<file path="src/rtl/data_demux_rx.sv">
// -----------------------------------------------------------------------------
// data_demux_rx
// Receive end of the data_mux link. Takes the 32-bit link word stream, undoes
// the transmitter's bit reversal, locks onto the idle pattern, strips idle
// words and forwards payload words to an AXIS sink through a small FIFO.
// The BX0 idle variant is turned into a one-cycle orbit-sync pulse, and the
// spacing between BX0 idles is checked against orbit_length.
//
// Ports
//   clk, resetn        clock (rising edge) and synchronous active-low reset
//   axis_in_*          link word stream in; tready = FIFO not full
//   axis_out_*         payload words out; tvalid = FIFO not empty
//   idle_word          normal idle pattern (after bit reversal)
//   idle_word_BX0      BX0 idle pattern (after bit reversal)
//   orbit_length       expected accepted-word spacing of BX0 idles, 0 = off
//   fc_linkReset       drop lock and flush the FIFO
//   clear_errors       clear bx0_err_count
//   locked             link is locked onto the idle pattern
//   fc_orbitSync_out   one-cycle pulse per accepted BX0 idle while locked
//   bx0_err_count      saturating count of BX0 spacing mismatches
// -----------------------------------------------------------------------------
module data_demux_rx #(
  parameter int DATA_WIDTH         = 32,
  parameter int INPUT_REVERSE_BITS = 1,
  parameter int LOCK_COUNT         = 4,
  parameter int FIFO_DEPTH         = 16
) (
  input  logic                  clk,
  input  logic                  resetn,
  input  logic [DATA_WIDTH-1:0] axis_in_tdata,
  input  logic                  axis_in_tvalid,
  output logic                  axis_in_tready,
  output logic [DATA_WIDTH-1:0] axis_out_tdata,
  output logic                  axis_out_tvalid,
  input  logic                  axis_out_tready,
  input  logic [DATA_WIDTH-1:0] idle_word,
  input  logic [DATA_WIDTH-1:0] idle_word_BX0,
  input  logic [15:0]           orbit_length,
  input  logic                  fc_linkReset,
  input  logic                  clear_errors,
  output logic                  locked,
  output logic                  fc_orbitSync_out,
  output logic [15:0]           bx0_err_count
);

  localparam int AW = $clog2(FIFO_DEPTH);
  localparam int CW = AW + 1;
  localparam logic [CW-1:0] FULL_COUNT = FIFO_DEPTH[CW-1:0];
  localparam logic [7:0]    LOCK_RUN   = LOCK_COUNT[7:0];

  typedef enum logic [0:0] {
    ST_UNLOCKED = 1'b0,
    ST_LOCKED   = 1'b1
  } state_t;

  // Mirror a word end for end (undoes the transmitter's output reversal).
  function automatic logic [DATA_WIDTH-1:0] bit_reverse(input logic [DATA_WIDTH-1:0] d);
    logic [DATA_WIDTH-1:0] r;
    r = {DATA_WIDTH{1'b0}};
    for (int i = 0; i < DATA_WIDTH; i++) begin
      r[i] = d[DATA_WIDTH-1-i];
    end
    return r;
  endfunction

  // State and counters
  state_t          state_r, state_s;
  logic [7:0]      run_r, run_s;
  logic [15:0]     orbit_cnt_r, orbit_cnt_s;
  logic            armed_r, armed_s;
  logic            sync_r, sync_s;
  logic [15:0]     err_r, err_s;
  logic            mismatch_s;

  // Input classification
  logic                  xfer_s;
  logic [DATA_WIDTH-1:0] word_s;
  logic                  is_bx0_s;
  logic                  is_idle_s;
  logic                  is_data_s;

  // FIFO
  logic [DATA_WIDTH-1:0] fifo_mem_r [FIFO_DEPTH];
  logic [AW-1:0]         wr_ptr_r, rd_ptr_r;
  logic [CW-1:0]         count_r, count_s;
  logic                  tready_r, tvalid_r;
  logic                  push_s, pop_s;

  // Decode the incoming word: reverse if configured, then classify (BX0 wins).
  always_comb begin
    xfer_s    = axis_in_tvalid & tready_r;
    word_s    = axis_in_tdata;
    is_bx0_s  = 1'b0;
    is_idle_s = 1'b0;
    is_data_s = 1'b0;
    if (INPUT_REVERSE_BITS != 0) begin
      word_s = bit_reverse(axis_in_tdata);
    end else begin
      word_s = axis_in_tdata;
    end
    if (word_s == idle_word_BX0) begin
      is_bx0_s = 1'b1;
    end else if (word_s == idle_word) begin
      is_idle_s = 1'b1;
    end else begin
      is_data_s = 1'b1;
    end
  end

  // Lock FSM next state, orbit check and FIFO push decision.
  always_comb begin
    state_s     = state_r;
    run_s       = run_r;
    orbit_cnt_s = orbit_cnt_r;
    armed_s     = armed_r;
    sync_s      = 1'b0;
    push_s      = 1'b0;
    mismatch_s  = 1'b0;
    if (fc_linkReset) begin
      // Link reset overrides everything; anything transferred now is dropped.
      state_s     = ST_UNLOCKED;
      run_s       = 8'd0;
      orbit_cnt_s = 16'd0;
      armed_s     = 1'b0;
    end else begin
      case (state_r)
        ST_UNLOCKED: begin
          if (xfer_s) begin
            if (is_data_s) begin
              run_s = 8'd0;
            end else if ((run_r + 8'd1) == LOCK_RUN) begin
              // The idle completing the run is itself discarded.
              state_s = ST_LOCKED;
              run_s   = 8'd0;
            end else begin
              run_s = run_r + 8'd1;
            end
          end else begin
            run_s = run_r;
          end
        end
        ST_LOCKED: begin
          if (xfer_s) begin
            push_s = is_data_s;
            sync_s = is_bx0_s;
            if (orbit_length != 16'd0) begin
              if (is_bx0_s) begin
                // First BX0 after lock only arms; the count excludes the BX0 itself.
                if (armed_r && ((orbit_cnt_r + 16'd1) != orbit_length)) begin
                  mismatch_s = 1'b1;
                end else begin
                  mismatch_s = 1'b0;
                end
                armed_s     = 1'b1;
                orbit_cnt_s = 16'd0;
              end else begin
                orbit_cnt_s = orbit_cnt_r + 16'd1;
              end
            end else begin
              orbit_cnt_s = orbit_cnt_r;
            end
          end else begin
            push_s = 1'b0;
          end
        end
        default: begin
          state_s = ST_UNLOCKED;
        end
      endcase
    end
  end

  // Error counter: clear beats a simultaneous mismatch; saturate at all ones.
  always_comb begin
    err_s = err_r;
    if (clear_errors) begin
      err_s = 16'd0;
    end else if (mismatch_s && (err_r != 16'hFFFF)) begin
      err_s = err_r + 16'd1;
    end else begin
      err_s = err_r;
    end
  end

  // FIFO occupancy next value; a flush empties it regardless of push/pop.
  always_comb begin
    pop_s   = tvalid_r & axis_out_tready;
    count_s = count_r;
    if (fc_linkReset) begin
      count_s = {CW{1'b0}};
    end else begin
      case ({push_s, pop_s})
        2'b10:   count_s = count_r + {{(CW-1){1'b0}}, 1'b1};
        2'b01:   count_s = count_r - {{(CW-1){1'b0}}, 1'b1};
        default: count_s = count_r;
      endcase
    end
  end

  // Control registers: FSM, counters, FIFO pointers and handshake flags.
  always_ff @(posedge clk) begin
    if (!resetn) begin
      state_r     <= ST_UNLOCKED;
      run_r       <= 8'd0;
      orbit_cnt_r <= 16'd0;
      armed_r     <= 1'b0;
      sync_r      <= 1'b0;
      err_r       <= 16'd0;
      wr_ptr_r    <= {AW{1'b0}};
      rd_ptr_r    <= {AW{1'b0}};
      count_r     <= {CW{1'b0}};
      tready_r    <= 1'b0;
      tvalid_r    <= 1'b0;
    end else begin
      state_r     <= state_s;
      run_r       <= run_s;
      orbit_cnt_r <= orbit_cnt_s;
      armed_r     <= armed_s;
      sync_r      <= sync_s;
      err_r       <= err_s;
      count_r     <= count_s;
      // Flags follow the next occupancy so they are exact on the next cycle.
      tready_r    <= (count_s != FULL_COUNT);
      tvalid_r    <= (count_s != {CW{1'b0}});
      if (fc_linkReset) begin
        wr_ptr_r <= {AW{1'b0}};
        rd_ptr_r <= {AW{1'b0}};
      end else begin
        if (push_s) begin
          wr_ptr_r <= wr_ptr_r + {{(AW-1){1'b0}}, 1'b1};
        end
        if (pop_s) begin
          rd_ptr_r <= rd_ptr_r + {{(AW-1){1'b0}}, 1'b1};
        end
      end
    end
  end

  // FIFO storage; contents are don't-care until the occupancy covers them.
  always_ff @(posedge clk) begin
    if (push_s) begin
      fifo_mem_r[wr_ptr_r] <= word_s;
    end
  end

  assign axis_in_tready   = tready_r;
  assign axis_out_tvalid  = tvalid_r;
  // Head word is masked while empty so stale storage never shows on the port.
  assign axis_out_tdata   = tvalid_r ? fifo_mem_r[rd_ptr_r] : {DATA_WIDTH{1'b0}};
  assign locked           = (state_r == ST_LOCKED);
  assign fc_orbitSync_out = sync_r;
  assign bx0_err_count    = err_r;

endmodule
</file>
<file path="config.mk">
export PLATFORM = ihp-sg13g2
export DESIGN_NAME = data_demux_rx
export DESIGN_NICKNAME = d
export VERILOG_FILES = /design/src/rtl/data_demux_rx.sv
export SDC_FILE = /design/constraint.sdc
export NUM_CORES = 1
export LEC_CHECK = 0
export BUFFER_PORTS_ARGS = -buffer_cell sg13g2_buf_2
export CAP_MARGIN = 0
export CORE_ASPECT_RATIO = 0.9
export CORE_MARGIN = 20
export CORE_UTILIZATION = 55
export CTS_CLUSTER_SIZE = 5
export DETAILED_ROUTE_END_ITERATION = 7
export GPL_TIMING_DRIVEN = 0
export PLACE_DENSITY = 0.76
export SETUP_SLACK_MARGIN = 0.5
export SYNTH_ARGS = -nofsm -noshare
export SYNTH_HDL_FRONTEND = slang
export SYNTH_SLANG_ARGS = --single-unit
</file>
<file path="constraint.sdc">
create_clock -name clk -period 3.3 [get_ports clk]
set_clock_uncertainty 0.15 [all_clocks]
set_input_delay 0.495 -clock clk [delete_from_list [all_inputs] [get_ports clk]]
set_output_delay 0.495 -clock clk [all_outputs]
set_load 0.02 [all_outputs]
</file>
==> results of run 1 <==
==> stage by stage <==
step / TNS, ns / area [um^2] / hold slack (ns) / utilization / cells
floorplan: 0 / 55500 / 0.111 / - / 2552
global placement: -14.76 / 56700 / 0.127 / 0.622 / 2685
detailed placement: -261.41 / 57900 / 0.131 / 0.635 / 2849
CTS: 0 / 67000 / 0.0986 / 0.734 / 3043
global route: 0 / 67800 / 0.0634 / 0.744 / 3062
finish: 0 / 67800 / 0.138 / 0.744 / 3062
==> layout make-up <==
cell class                      count  area, um^2  area share
Buffer                            235        2810      0.0415
Clock buffer                      177        8030       0.118
Clock inverter                      1        5.44   0.0000803
Inverter                           15        81.6     0.00120
Multi-Input combinational cell   1154       20600       0.304
Sequential cell                   574       28100       0.415
Tie cell                          574        4170      0.0614
Timing Repair Buffer              332        3960      0.0583
==> cell families after synthesis <==
| family | Yosys count | synth area share |
|---|---|---|
| compound gates | 67 | 0.0129 |
| xor+xnor | 99 | 0.0280 |
| buf+inv | 250 | 0.0511 |
| flops | 574 | 0.548 |
| mux | 686 | 0.305 |
| other cells | 1 | 0.000141 |
| simple gates | 302 | 0.0554 |
==> synthesized netlist by cell type (all sizes together), types with 11 or more instances <==
cell type,instances,area [um^2]
dfrbpq,574,28100
mux2,526,9540
buf,235,2540
mux4,160,6100
xnor2,88,1280
and2,61,553
nor2,54,396
nand2,37,272
nand4,33,359
a21oi,30,272
nand3,30,272
o21ai,20,181
nand2b,17,154
nor2b,17,154
inv,15,81.6
nor4,15,229
xor2,11,160
==> placed cells by master, fill, tap and decap left out, drive strengths merged, types with 20 or more instances in the layout <==
master | Yosys | routed
a21oi | 30 | 30
buf | 235 | 744
tiehi | 1 | 574
nor2 | 54 | 54
mux4 | 160 | 160
mux2 | 526 | 526
and2 | 61 | 61
o21ai | 20 | 20
nand2 | 37 | 37
dfrbpq | 574 | 574
xnor2 | 88 | 88
nand4 | 33 | 33
nand3 | 30 | 30
==> critical path, stage by stage <==
cell	delay [ns]
buf_4	0.11
buf_2	0.17
xnor2_1	0.12
nand4_1	0.51
nor4_2	0.24
buf_1	0.11
buf_1	0.07
buf_1	0.07
buf_1	0.06
buf_1	0.06
buf_1	0.06
buf_1	0.07
nand4_1	0.11
buf_2	0.12
buf_1	0.07
buf_2	0.08
nor3_2	0.09
o21ai_1	0.06
buf_2	0.11
or3_1	0.17
a21oi_1	0.07
==> path summary, 6_finish.rpt <==
path / slack (ns) / cells past startpoint / to / startpoint
min: 0.14 / 2 / armed_r / armed_r
max reg2reg: 0.73 / 15 / bx0_err_count[6] / orbit_cnt_r[1]
min reg2reg: 0.14 / 2 / armed_r / armed_r
max: 0.39 / 21 / bx0_err_count[12] / axis_in_tdata[2]
==> power by group <==
| part | internal (mW) | switching (mW) |
|---|---|---|
| Sequential | 9.44 | 0.000421 |
| Combinational | 0.112 | 0.262 |
| Clock | 7.78 | 2.87 |
| Total | 17.3 | 3.13 |
==> sequential cells by signal (all words and copies together), names as in the netlist, named ones only <==
name,count
locked,1
wr_ptr_r,4
fifo_mem_r,512
rd_ptr_r,4
bx0_err_count,16
orbit_cnt_r,16
count_r,5
fc_orbitSync_out,1
run_r,8
armed_r,1
axis_out_tvalid,1
axis_in_tready,1
==> per-layer routing <==
metal	up-vias	part of all wire
Metal2	9214	0.52
Metal4	7	0.035
Metal3	480	0.44
Metal1	9382	-
Metal5	-	0.0020
==> what timing repair did <==
item | CTS | global route
setup endpoints to repair | 564 | 433
hold endpoints to repair | 0 | 0
setup buffers | 16 | 19
pin swaps | 13 | 17
gates resized for setup | 190 | 74
==> qor.yml, run 1 <==
status: "complete, but fails checks"
violations: "fanout limit"
hold_viol_final: 0
grt_pass1_wl_um: 176000
fanout_violations: 1
power_density_nw_per_um2: 302
wl_metal4_um: 4310
netlist_area_um2: 51300
metal4_usage: 0.00496
track_usage: 0.134
die_h_um: 330
die_w_um: 362
syn_area_per_cell_um2: 25.9
yosysSeqAreaShare: 0.548
finalPower_mw: 20.5
end_kind: "flop"
drc: 0
clkTransAtPathRegs_ns: 0.02
metal2_usage: 0.327
yosys.cell_types.count: 36
rsz0062_at_grt: "yes"
insertion_delay_ns: 0.39
ioPinCount: 170
synth.ff_latch_count: 574
fmax_mhz: 343
dp_hpwl_um: 92500
ctsLongestPathBuffers: 4
cts_hold_buf: 0
leakagePower_nw: 2090
clock-root-buffer: "buf_16"
tightest_slew_ns: 0.618
cts_tree: "built"
synthCells: 1979
cts.sinks: 574
ir_worst_vdd_v: 0.00312
wl_metal3_um: 55100
grt_pass1_vias: 20100
wl_per_cell_um: 40.7
min_period_ns: 2.91
setup_ws_ns: 0.385
slew_headroom: 0.754
drv_cap: 0
setup_viol: 0
wirelength_um: 125000
crit_path_max_fanout: 8
grt_start_max_net_pins: 17
crit_path_start_kind: "primary input"
drt_iter0_drc: 1029
ant_nets: 0
setup.worst_path.class: "primary input to flop"
synthFlopType: "dfrbpq_1"
hp-class: "flop to flop"
final_nets: 3168
fill_cells: 3353
crit_arrival_ns: 3.02
pre_cts_ws_ns: -0.854
io_buffers: 133
initial_core_util: 0.563
drive_gt1_frac: 0.183
nWellTaps: 0
cts_buffers: 164
globalRoute.totalOverflow: 0
cts-htree-levels: 5
cp.required_ns: 3.41
use_metal3: 0.215
drt_first_pass_iters: 5
vias: 19100
fin_crit_sh: 0.883
gp_congestion: 0.499
grt_busiest_layer: "Metal2"
yosys_warnings: 1
drv_slew: 0
antenna_found_initial: 1
insertedDiodeCount: 0
fp-row-count: 75
coreArea_um2: 91200
syn_to_final_growth_pct: 32.1
dieArea_um2: 119000
wirelength_metal2_um: 65000
viasPerCell: 6.23
(Power assumes the default switching activity.)
==> inputs of run 2 (changes only) <==
ABC_AREA = 1   (was unset)
CORE_UTILIZATION = 25   (was 55)
PLACE_DENSITY = unset   (was 0.76)
==> run 2 against run 1 <==
The run still ends with fanout limit unresolved. Utilization is 41 points lower. Critical path type is now flop to output port. Critical endpoint is now axis_out_tdata[15]. Setup slack gained 0.15 ns. Register-to-register slack better by 0.05 ns. Final cell count grew 52%. Non-clock buffer count is 149 higher. Maximum frequency up 5.4%. Synthesized cell count up 77%. Hold slack worse by 0.0046 ns. First-iteration DRC count rose to 2.6 times the previous value. Via count increased by 53%.
==> qor.yml, run 2 <==
status: "complete, but fails checks"
violations: "fanout limit"
vias: 29200  # +53%
fanout_violations: 1  # unchanged
mostFrequentLayoutCells: "669 x nand2_1, 576 x o21ai_1, 574 x tiehi"
synth_top_cell_area_share: 0.530  # -0.0178
crit_arrival_ns: 2.12  # -0.90 ns
ctsLongestPathBuffers: 4  # unchanged
synth_comb_area_leader: "simple AND/OR/NAND/NOR gates"
ioPinCount: 170  # unchanged
cts.sinks: 574  # unchanged
slew_headroom: 0.803  # +0.0497
netlist_area_um2: 53100  # +3.4%
synthSimpleGateAreaFrac: 0.256  # +0.201
regArea_um2: 28100  # about the same
die_h_um: 477  # +45%
max_flop_register: "fifo_mem_r"
track_usage: 0.0931  # -0.0407
synth_area_leaders: "dfrbpq_1 53%, o21ai_1 9.8%, nand2_1 9.2%"
seqPwrFrac: 0.459  # -0.002
synth.ff_latch_count: 574  # unchanged
wl_per_cell_um: 40.1  # -1.6%
hp-class: "flop to flop"
drt_iter0_drc: 2680  # +160%
yosys_warnings: 1  # unchanged
cp.required_ns: 2.65  # -0.76 ns
wirelength_um: 186000  # +49%
syn_to_final_growth_pct: 31.1
setup.worst_path.class: "flop to output port"
synth-compound-area-share: 0.126  # +0.113
synth_xor_xnor_area_share: 0.0260  # -0.00200
leakagePower_nw: 9150  # +340%
pwr-share-comb: 0.018  # about the same
multi_input_area_um2: 21700  # +5.4%
antenna_found_initial: 0  # -1
io_buffers: 136  # +2.3%
p_sw_frac: 0.158  # +0.00469
dp_hpwl_um: 146000  # +58%
yosysSeqAreaShare: 0.530  # -0.0178
final_nets: 4755  # +50%
min_period_ns: 2.77  # -0.149 ns
cts_buffers: 164  # unchanged
synthMuxAreaShare: 0  # -0.305
fp-row-count: 114  # +52%
clkTransAtPathRegs_ns: 0.02  # about the same
fill_cells: 13500  # +300%
cts_hold_buf: 0  # unchanged
intPower_mw: 17.3  # about the same
power_density_nw_per_um2: 296  # -2.0%
grt_pass1_vias: 28300  # +41%
coreArea_um2: 209000  # +130%
syn_area_per_cell_um2: 15.2  # -42%
synthCells: 3502  # +77%
dieArea_um2: 251000  # +110%
power_frac_clock: 0.523  # +0.003
clock-root-buffer: "buf_16"
crit_path_max_fanout: 8  # unchanged
fmax_mhz: 362  # +5.4%
fin_crit_sh: 0.838  # -0.0452
nWellTaps: 0  # unchanged
globalRoute.totalOverflow: 0  # unchanged
initial_core_util: 0.254  # -0.309
finalPower_mw: 20.6  # +0.53%
ys_top_cells_by_count: "669 x nand2_1, 576 x o21ai_1, 574 x dfrbpq_1"
hold_viol_final: 0  # unchanged
ant_nets: 0  # unchanged
tns_ns: 0  # unchanged
viasPerCell: 6.29  # +0.92%
grt_pass1_wl_um: 254000  # +44%
drive_gt1_frac: 0.119  # -0.0645
drt_first_pass_iters: 5  # unchanged
tightest_slew_ns: 0.493  # -0.125 ns
ir_worst_vdd_v: 0.0131  # +320%
setup_viol: 0  # unchanged
insertion_delay_ns: 0.40  # about the same
yosys.cell_types.count: 29  # -19%
final_common_cell: "nand2_1"
end_kind: "output port"
cts-htree-levels: 5  # unchanged
synthFlopType: "dfrbpq_1"
rsz0062_at_grt: "yes"
net-switching-power_mw: 3.24  # +3.6%
die_w_um: 526  # +45%
cts_tree: "built"
crit_path_start_kind: "flop"
gp_congestion: 0.556  # +11%
drv_cap: 0  # unchanged
cts_setup_buffers: 0  # -16
drc: 0  # unchanged
largest_reg_flops: 512  # unchanged
drv_slew: 0  # unchanged
yosysTopAreaCell: "dfrbpq_1"
synth.most_common_cell: "nand2_1"
grt_start_max_net_pins: 17  # unchanged
insertedDiodeCount: 0  # unchanged
## run 2: stage by stage
stage | util | setup WS, ns | area, um^2 | cells | hold slack (ns)
after CTS | 0.330 | 0.481 | 69000 | 4649 | 0.0918
final | 0.333 | 0.534 | 69500 | 4649 | 0.133
after global placement | 0.280 | 0.308 | 58400 | 4211 | 0.124
after global routing | 0.333 | 0.477 | 69500 | 4649 | 0.0983
after detailed placement | 0.289 | 0.00890 | 60300 | 4471 | 0.129
after floorplan | - | 1.16 | 57200 | 4075 | 0.107
## run 2: power groups by stage
stage	logic, mW	registers [mW]	clock network (mW)
finish	0.360	9.45	10.8
global route	0.397	9.45	11.0
CTS	0.342	9.45	10.7
detailed placement	0.340	9.51	0
global placement	0.319	9.51	0
floorplan	0.202	9.51	0
## run 2: cell type report
type                            instances  share of cell area
Buffer                                320              0.0384
Clock buffer                          177               0.115
Clock inverter                          1           0.0000783
Inverter                              150              0.0118
Multi-Input combinational cell       2457               0.313
Sequential cell                       574               0.404
Tie cell                              574              0.0599
Timing Repair Buffer                  396              0.0573
## run 2: kinds of logic after synthesis
family                 after synthesis
AO/OA/AOI/OAI                      726
XOR/XNOR                            95
other                                1
flip-flops                         574
buffers and inverters              470
AND/OR/NAND/NOR                   1636
## run 2: path summary, 6_finish.rpt
check	slack (ns)	end	cells after the start	startpoint
max	0.53	axis_out_tdata[15]	11	flop
min	0.13	fifo_mem_r[8][14]	2	fifo_mem_r[8][14]
max reg2reg	0.78	bx0_err_count[14]	18	orbit_cnt_r[1]
min reg2reg	0.13	fifo_mem_r[8][14]	2	fifo_mem_r[8][14]
## run 2: critical path, cell delays in order (launching register included)
cell      delay, ns
dfrbpq_2       0.21
inv_1          0.05
buf_2          0.12
buf_2          0.14
buf_4          0.16
buf_1          0.15
buf_2          0.19
o21ai_1        0.10
nand3_1        0.06
nand3_1        0.23
a21oi_2        0.17
buf_2          0.14
## run 2: what timing repair did
action	4_1_cts	5_1_grt
pin swaps	9	15
endpoints found under the hold margin	0	0
resized for setup	188	108
endpoints found under the setup margin	51	210
## run 2: per-layer routing
metal   global-route usage  wire length (um)  part of all wire
Metal2               0.185             72900              0.39
Metal3               0.168             91000              0.49
Metal4              0.0107             15700             0.085
Metal5             0.00973              6550             0.035
==> inputs of run 3 (changes only) <==
clock period = 2.5 ns   (was 3.3 ns; I/O delays follow)
==> run 3 against run 2 <==
The run still ends with fanout limit unresolved. Hold slack lost 0.085 ns. Count of clock-buffer cells in the layout is 3 higher. Highest routed layer unchanged. Total power up 33%. Combinational power increased by 37%. Largest cell class unchanged. Global-route usage about the same. Sequential share of layout area down 2.9 points. Die area unchanged. Clock power rose by 32%. Utilization rose by 2.6 points. Setup slack worse by 0.48 ns. Critical path depth up 2.
==> qor.yml, run 3 (synthesis gave the netlist of run 2 again) <==
r2r_cells: 20  # +2
ir_worst_vdd_v: 0.0124  # -4.9%
seqPwrFrac: 0.457  # -0.002
mostFrequentLayoutCells: "660 x nand2_1, 576 x o21ai_1, 574 x tiehi"
drv_cap: 0  # unchanged
insertion_delay_ns: 0.40  # about the same
coreArea_um2: 209000  # unchanged
cts_buffers: 164  # unchanged
rsz0062_at_grt: "yes"
tns_ns: 0  # unchanged
ioPinCount: 170  # unchanged
clock-root-buffer: "buf_16"
nWellTaps: 0  # unchanged
track_usage: 0.0936  # +0.000451
leakagePower_nw: 9010  # -1.5%
drt_first_pass_iters: 7  # +2
tightest_slew_ns: 0.424  # -0.0693 ns
holdWs_ns: 0.0476  # -0.0855 ns
metal2_usage: 0.184  # -0.000247
dp_hpwl_um: 145000  # -0.61%
use_metal3: 0.170  # +0.00202
dieArea_um2: 251000  # unchanged
hold_depth: 3  # +1
final_common_cell: "nand2_1"
wirelength_um: 195000  # +4.8%
min_period_ns: 2.45
power_density_nw_per_um2: 363  # +23%
pwr-share-comb: 0.018  # about the same
final_nets: 4832  # +1.6%
drv_slew: 0  # unchanged
initial_core_util: 0.254  # unchanged
ctsLongestPathBuffers: 4  # unchanged
ant_nets: 0  # unchanged
crit_arrival_ns: 1.92  # -0.20 ns
drc: 0  # unchanged
place_inst: 4471  # unchanged
viasPerCell: 6.42  # +2.0%
cts-htree-levels: 5  # unchanged
r2r_setup_slack_ns: 0.11  # -0.67 ns
grt_pass1_vias: 28700  # +1.3%
syn_to_final_growth_pct: 41.4
instances_no_fill: 4729  # +1.7%
die_w_um: 526  # unchanged
fanout_violations: 1  # unchanged
wl_per_cell_um: 41.3  # +3.0%
status: "complete, but fails checks"
largest_reg_flops: 512  # unchanged
crit_slowest_cell: "dfrbpq_2"
cts_tree: "built"
setup.worst_path.class: "flop to output port"
slew_headroom: 0.831  # +0.0276
drive_gt1_frac: 0.176  # +0.0570
vias: 30300  # +3.8%
slowest_delay_ns: 0.22  # about the same
crit-reg2reg-launch: "orbit_cnt_r[0]"
end_kind: "output port"
violations: "fanout limit"
max_flop_register: "fifo_mem_r"
r2r-end: "bx0_err_count[14]"
grt_start_max_net_pins: 17  # unchanged
gp_congestion: 0.558  # +0.25%
insertedDiodeCount: 0  # unchanged
cts.sinks: 574  # unchanged
intPower_mw: 22.9  # +32%
cp_cell_sequence: "buf_8 > buf_16 > buf_16 > buf_1 > buf_8 > buf_16 > buf_16 > nand2b_1 > nand3_1 > nand3_1 > nand3_1 > a21oi_2 > buf_8"
worstHoldStart: "axis_in_tvalid"
metal4_usage: 0.0113  # +0.000575
clkTransAtPathRegs_ns: 0.02  # about the same
crit_path_max_fanout: 8  # unchanged
net-switching-power_mw: 4.37  # +35%
grt_pass1_wl_um: 255000  # +0.66%
cp.required_ns: 1.98  # -0.67 ns
hp-class: "primary input to flop"
power_frac_clock: 0.524  # about the same
io_buffers: 136  # unchanged
die_h_um: 477  # unchanged
critical_path.most_common_cell: "buf_16"
min_to: "locked"
grt_busiest_layer: "Metal2"
drt_iter0_drc: 2756  # +2.8%
fin_crit_sh: 0.978
p_sw_frac: 0.160  # +0.00266
antenna_found_initial: 0  # unchanged
crit_path_start_kind: "flop"
fmax_mhz: 409
setup_viol: 0  # unchanged
globalRoute.totalOverflow: 0  # unchanged
hold_viol_final: 0  # unchanged
fp-row-count: 114  # unchanged
-- run 3: cell types whose count changed in the layout (fill, tap and decap cells not counted), sizes merged --
| cell | delta |
|---|---|
| buf | +79 |
| dlygate4sd3 | +1 |
-- run 3: power by group through the flow --
| stage | Clock (mW) | Sequential [mW] | Combinational, mW |
|---|---|---|---|
| 6_report | 14.3 | 12.5 | 0.495 |
| 5_1_grt | 14.6 | 12.5 | 0.537 |
| 2_1_floorplan | 0 | 12.6 | 0.266 |
| 3_3_place_gp | 0 | 12.6 | 0.420 |
| 3_5_place_dp | 0 | 12.6 | 0.446 |
| 4_1_cts | 14.2 | 12.5 | 0.451 |
-- run 3: through the flow --
stage / total power, mW / worst slack (ns) / cell area (um^2) / utilization
global placement: 13.0 / -0.353 / 58500 / 0.280
floorplan: 12.8 / 0.471 / 57200 / -
finish: 27.3 / 0.0547 / 75000 / 0.359
global route: 27.7 / -0.106 / 75000 / 0.359
detailed placement: 13.0 / -0.691 / 60400 / 0.289
CTS: 27.1 / 0.0505 / 71300 / 0.341
-- run 3: timing repair --
item,CTS,global route
hold buffers,1,0
setup buffers,7,69
pin swaps,54,134
endpoints found under the hold margin,3,0
resized for setup,510,469
endpoints found under the setup margin,562,566
-- run 3: how the worst max path moves through the flow --
stage               cells after the start  slack, ns                 to
global placement                       17      -0.35  fifo_mem_r[7][22]
CTS                                    10       0.05  axis_out_tdata[8]
finish                                 13       0.05  axis_out_tdata[9]
global route                           11      -0.11  axis_out_tdata[8]
detailed placement                     19      -0.69  fifo_mem_r[7][21]
floorplan                              19       0.47  bx0_err_count[11]
-- run 3: final cells by class --
class / count / area (um^2)
Buffer: 320 / 4190
Clock buffer: 180 / 8050
Clock inverter: 1 / 5.44
Fill cell: 12900 / 134000
Inverter: 150 / 856
Multi-Input combinational cell: 2457 / 21900
Sequential cell: 574 / 28100
Tie cell: 574 / 4170
Timing Repair Buffer: 473 / 7710
-- run 3: metal layers --
layer,wire (um),part of all wire
Metal5,5940,0.030
Metal4,19100,0.098
Metal3,93300,0.48
Metal2,76700,0.39
-- run 3: worst max-delay path: cells and delay by family (launching register included) --
family	cells	cell delay (ns)
AO/OA/AOI/OAI	1	0.19
buffers and inverters	8	0.69
flip-flops	1	0.22
AND/OR/NAND/NOR	4	0.40
